## config.mk

```make
export PLATFORM = ihp-sg13g2
export DESIGN_NAME = regfile_scoreboard
export DESIGN_NICKNAME = d
export VERILOG_FILES = /design/src/rtl/regfile_scoreboard.sv
export SDC_FILE = /design/constraint.sdc
export NUM_CORES = 2
export LEC_CHECK = 0
export BUFFER_PORTS_ARGS = -buffer_cell sg13g2_buf_4
export CORE_ASPECT_RATIO = 1.2
export CORE_MARGIN = 18
export CORE_UTILIZATION = 45
export DETAILED_ROUTE_END_ITERATION = 8
export GPL_ROUTABILITY_DRIVEN = 0
export PLACE_DENSITY = 0.61
export SETUP_SLACK_MARGIN = 0.05
export SYNTH_ARGS = -nofsm -noshare
export SYNTH_HDL_FRONTEND = slang
export SYNTH_SLANG_ARGS = --single-unit
```

## constraint.sdc

```tcl
create_clock -name ctrl_clk -period 1.9 [get_ports ctrl_clk]
set_input_delay 0.19 -clock ctrl_clk [delete_from_list [all_inputs] [get_ports ctrl_clk]]
set_output_delay 0.19 -clock ctrl_clk [all_outputs]
set_load 0.005 [all_outputs]
```

## src/rtl/regfile_scoreboard.sv

```systemverilog
// Register file with per-register pending-write busy bits, optional writeback
// bypass, and RAW/WAW hazard detection for the decode stage.
module regfile_scoreboard #(
  parameter int XLEN   = 32,
  parameter int NREGS  = 32,
  parameter int NRD    = 2,
  parameter int BYPASS = 1,
  localparam int AW    = $clog2(NREGS)
) (
  input  logic                ctrl_clk,
  input  logic                ctrl_reset,
  input  logic [NRD-1:0]      rd_ren,
  input  logic [NRD*AW-1:0]   rd_raddr,
  output logic [NRD*XLEN-1:0] rd_rdata,
  output logic [NRD-1:0]      rd_busy,
  input  logic                iss_valid,
  input  logic                iss_wen,
  input  logic [AW-1:0]       iss_rd,
  output logic                iss_accept,
  output logic                ctrl_hazard,
  input  logic                wb_valid,
  input  logic [AW-1:0]       wb_waddr,
  input  logic [XLEN-1:0]     wb_wdata,
  output logic [NREGS-1:0]    busy_vec
);

  localparam logic BYP = (BYPASS != 0);

  logic [XLEN-1:0]  regs_q [NREGS];
  logic [XLEN-1:0]  regs_d [NREGS];
  logic [NREGS-1:0] busy_q;
  logic [NREGS-1:0] busy_d;

  logic             wb_en;
  logic             iss_set;
  logic             raw;
  logic             waw;
  logic             iss_rd_busy;
  logic [NRD-1:0]   raw_vec;

  // x0 is hard-wired: writes to it never count as a real writeback.
  assign wb_en = wb_valid && (wb_waddr != '0);

  // Read ports: zero-latency, optionally forwarding the writeback in flight.
  for (genvar gi = 0; gi < NRD; gi++) begin : g_rd
    logic [AW-1:0] addr;
    logic          hit;

    assign addr = rd_raddr[gi*AW +: AW];
    assign hit  = BYP && wb_en && (wb_waddr == addr);

    assign rd_rdata[gi*XLEN +: XLEN] = (addr == '0) ? '0 :
                                       hit          ? wb_wdata :
                                                      regs_q[addr];
    assign rd_busy[gi] = hit ? 1'b0 : busy_q[addr];
    assign raw_vec[gi] = rd_ren[gi] && rd_busy[gi];
  end

  // Destination busy as seen this cycle; a forwarded writeback frees it early.
  assign iss_rd_busy = busy_q[iss_rd] && !(BYP && wb_en && (wb_waddr == iss_rd));

  assign raw         = |raw_vec;
  assign waw         = iss_wen && (iss_rd != '0) && iss_rd_busy;
  assign ctrl_hazard = iss_valid && (raw || waw);
  assign iss_accept  = iss_valid && !ctrl_hazard;
  assign iss_set     = iss_accept && iss_wen && (iss_rd != '0);
  assign busy_vec    = busy_q;

  always_comb begin
    regs_d = regs_q;
    busy_d = busy_q;
    if (wb_en) begin
      regs_d[wb_waddr] = wb_wdata;
      busy_d[wb_waddr] = 1'b0;
    end
    // Issue set is applied after the writeback clear so it wins on a collision.
    if (iss_set) begin
      busy_d[iss_rd] = 1'b1;
    end
    regs_d[0] = '0;
    busy_d[0] = 1'b0;
  end

  always_ff @(posedge ctrl_clk or negedge ctrl_reset) begin
    if (!ctrl_reset) begin
      for (int i = 0; i < NREGS; i++) begin
        regs_q[i] <= '0;
      end
      busy_q <= '0;
    end else begin
      regs_q <= regs_d;
      busy_q <= busy_d;
    end
  end

endmodule

```

==> flow_metrics.py <==
metrics = {
    "status": {
        "status": "finished, violations left",
        "violations": "fanout limit",
    },
    "cells_and_area": {
        "diodes": 0,
        "nets": 5172,
        "mostFrequentLayoutCells": "mux2_1, dfrbpq_1, buf_1",
        "fillCellCount": 11600,
        "fin_util_pct": 53.1,
        "final_common_cell": "mux2_1",
        "finalNonFillerCells": 5112,
        "syn2layout_area_growth_pct": 17.6,
        "drive_gt1_share_pct": 20.1,
    },
    "critical_path": {
        "critPathArrivalTime_ps": 1690,
        "r2r_slack_ps": 220,
        "reg2reg_from": "busy_vec[12]",
        "critPathMaxFanout": 7,
        "cp.required_ps": 1710,
        "endpoint_kind": "output port",
        "critical_path_class": "in -> out",
        "reg2reg_to": "busy_vec[26]",
        "reg2regPathDepth": 11,
        "worst_setup_path_start_kind": "input pin",
    },
    "die": {
        "die_area_mm2": 0.267,
        "io_pins": 159,
        "fp-row-count": 139,
        "core_mm2": 0.231,
        "start_util_pct": 45.2,
        "die_x_um": 475,
        "dieHeight_um": 563,
        "nWellTaps": 0,
    },
    "sta": {
        "drv_fanout": 1,
        "tightest_slew_ps": 438,
        "setup_viol": 0,
        "worst_slack_ps": 16.2,
        "relSlewSlack_pct": 82.5,
        "post-route-period-util_pct": 99.1,
        "clock_skew_ps": 5.04,
        "min_period_ps": 1880,
        "hold_viol_final": 0,
        "max_freq_ghz": 0.531,
        "slew_viol_final": 0,
        "rsz0062_at_grt": "yes",
    },
    "synthesis": {
        "yosysUniqueCellTypes": 35,
        "synth_flop_cell": "dfrbpq_1",
        "yosys.area.top_type": "dfrbpq_1",
        "syn_area_mm2": 0.104,
        "synth-seq-cells": 1023,
        "yosysSeqAreaShare_pct": 48.1,
        "synthCells": 4183,
        "synth_fp_nets": 4242,
        "synth_top_area_share_pct": 48.1,
        "synth.avg_cell_area_um2": 24.9,
        "ys_warn_count": 1,
        "synthTopCellsByArea": "dfrbpq_1, mux2_1, mux4_1, buf_2, a221oi_1",
    },
    "route": {
        "drt-initial-drc-count": 2384,
        "avgViaCountPerCell": 7.78,
        "firstDrtPassIters": 5,
        "wl_um": 271000,
        "wl_per_cell_um": 53.0,
        "drc": 0,
        "ant_nets": 0,
        "vias": 39800,
    },
    "cts": {
        "cts_max_path_buffers": 4,
        "numCtsBuffers": 177,
        "path_clk_slew_ps": 20,
        "clock-sinks": 1023,
        "clk_latency_ps": 410,
        "htree_levels": 5,
        "cts_tree": "built",
        "cts_root_buffer": "buf_16",
    },
    "grt": {
        "antenna_found_initial": 1,
        "grt_start_max_net_pins": 17,
        "grt_pass1_vias": 41600,
        "overflow": 0,
        "grt_pass1_wl_um": 379000,
        "grt.total_usage_pct": 12.7,
    },
    "power_and_ir_drop": {
        "ir_worst_vdd_v": 0.0152,
        "p_per_area_mw_per_mm2": 547,
        "p_leak_nw": 7830,
    },
    "place": {
        "place_inst": 4844,
        "dp_slack_ps": -348,
        "placement.io_buffers": 157,
        "dp_hpwl_um": 202000,
    },
    "hold_path": {
        "hold_path.class": "in -> reg",
        "holdPathStages": 3,
        "worstHoldStart": "wb_wdata[11]",
        "min_to": "regs_q[11]",
    },
    "job": {
        "max_cap_viol_count": 0,
    },
}
==> routing by layer <==
| layer | GRT usage (%) | vias up | wire length [um] |
|---|---|---|---|
| Metal5 | 0.0203 | - | 171 |
| Metal4 | 0.307 | 11 | 8060 |
| Metal3 | 21.7 | 910 | 126000 |
| Metal2 | 29.6 | 19900 | 136000 |
| Metal1 | - | 19000 | - |
==> power breakdown <==
part / switching (W) / internal (W)
combinational: 0.00353 / 0.00596
sequential: 0.00225 / 0.0347
clock: 0.00696 / 0.0136
total: 0.0127 / 0.0542
==> cell type report <==
cell class,count,area (um^2),share of cell area (%)
inverters,22,122,0.0993
tie cells,1,7.26,0.00593
clock inverters,1,5.44,0.00445
repair buffers,1280,15400,12.6
multi-input cells,2608,48600,39.7
flip-flops and latches,1023,50300,41.1
clock buffers,177,8030,6.56
==> worst max-delay path by stage <==
| stage | from | endpoint | slack [ps] | cells after the start |
|---|---|---|---|---|
| 4_1_cts | busy_vec[7] | iss_accept | -5 | 9 |
| 3_3_place_gp | wb_waddr[3] | regs_q[618] | -110 | 8 |
| 5_1_grt | busy_vec[7] | ctrl_hazard | -70 | 9 |
| 2_1_floorplan | rd_raddr[7] | rd_rdata[42] | 370 | 9 |
| 3_5_place_dp | rd_raddr[0] | rd_rdata[17] | -350 | 11 |
| 6_report | rd_raddr[5] | rd_rdata[32] | 20 | 11 |
==> cell usage after synthesis, drive strengths merged, types with 4 or more instances <==
cell type	n
and2	15
xor2	15
nand4	23
or2	7
nand2	94
a21oi	140
a221oi	101
mux2	1237
nor2b	17
nand3b	4
nor2	165
inv	22
o21ai	145
nand3	27
nor3	65
buf	529
a22oi	29
dfrbpq	1023
a21o	7
mux4	447
nand2b	60
==> worst max-delay path, cell delays in order <==
cell,delay (ps)
buf_4,130
buf_4,160
buf_1,150
mux2_1,190
a221oi_1,140
nor3_1,60
a21o_1,130
o21ai_1,200
buf_2,160
a21oi_2,80
buf_8,90
==> cell families (layout without fill, tap and decap cells) <==
| family | count (synthesis) | count (layout) | synth area share [%] |
|---|---|---|---|
| AO/OA/AOI/OAI | 422 | 422 | 4.28 |
| XOR/XNOR | 15 | 15 | 0.209 |
| buffers and inverters | 551 | 1480 | 5.53 |
| flip-flops | 1023 | 1023 | 48.1 |
| multiplexers | 1684 | 1684 | 37.9 |
| other | 1 | 1 | 0.00697 |
| AND/OR/NAND/NOR | 487 | 487 | 3.92 |
==> what timing repair did <==
item | 4_1_cts | 5_1_grt
hold buffers | 28 | 1
endpoints found under the setup margin | 36 | 68
hold endpoints to repair | 86 | 5
setup buffers | 20 | 41
resized for setup | 75 | 184
pin swaps | 23 | 77
==> per-stage QoR <==
step                      setup TNS (ps)  instance area [um^2]  total power [W]  hold slack, ps
after global placement              -933                112000           0.0460             318
after CTS                          -8.92                121000           0.0665            8.92
after floorplan                        0                104000           0.0427             287
final                                  0                122000           0.0670             110
after global routing                -460                122000           0.0687            24.2
after detailed placement           -1790                112000           0.0461             322
==> sequential cells by signal, summed over array words and instances (netlist names) <==
name	cells
busy_vec	31
regs_q	992
No activity file was read; power rests on OpenSTA's default activity.
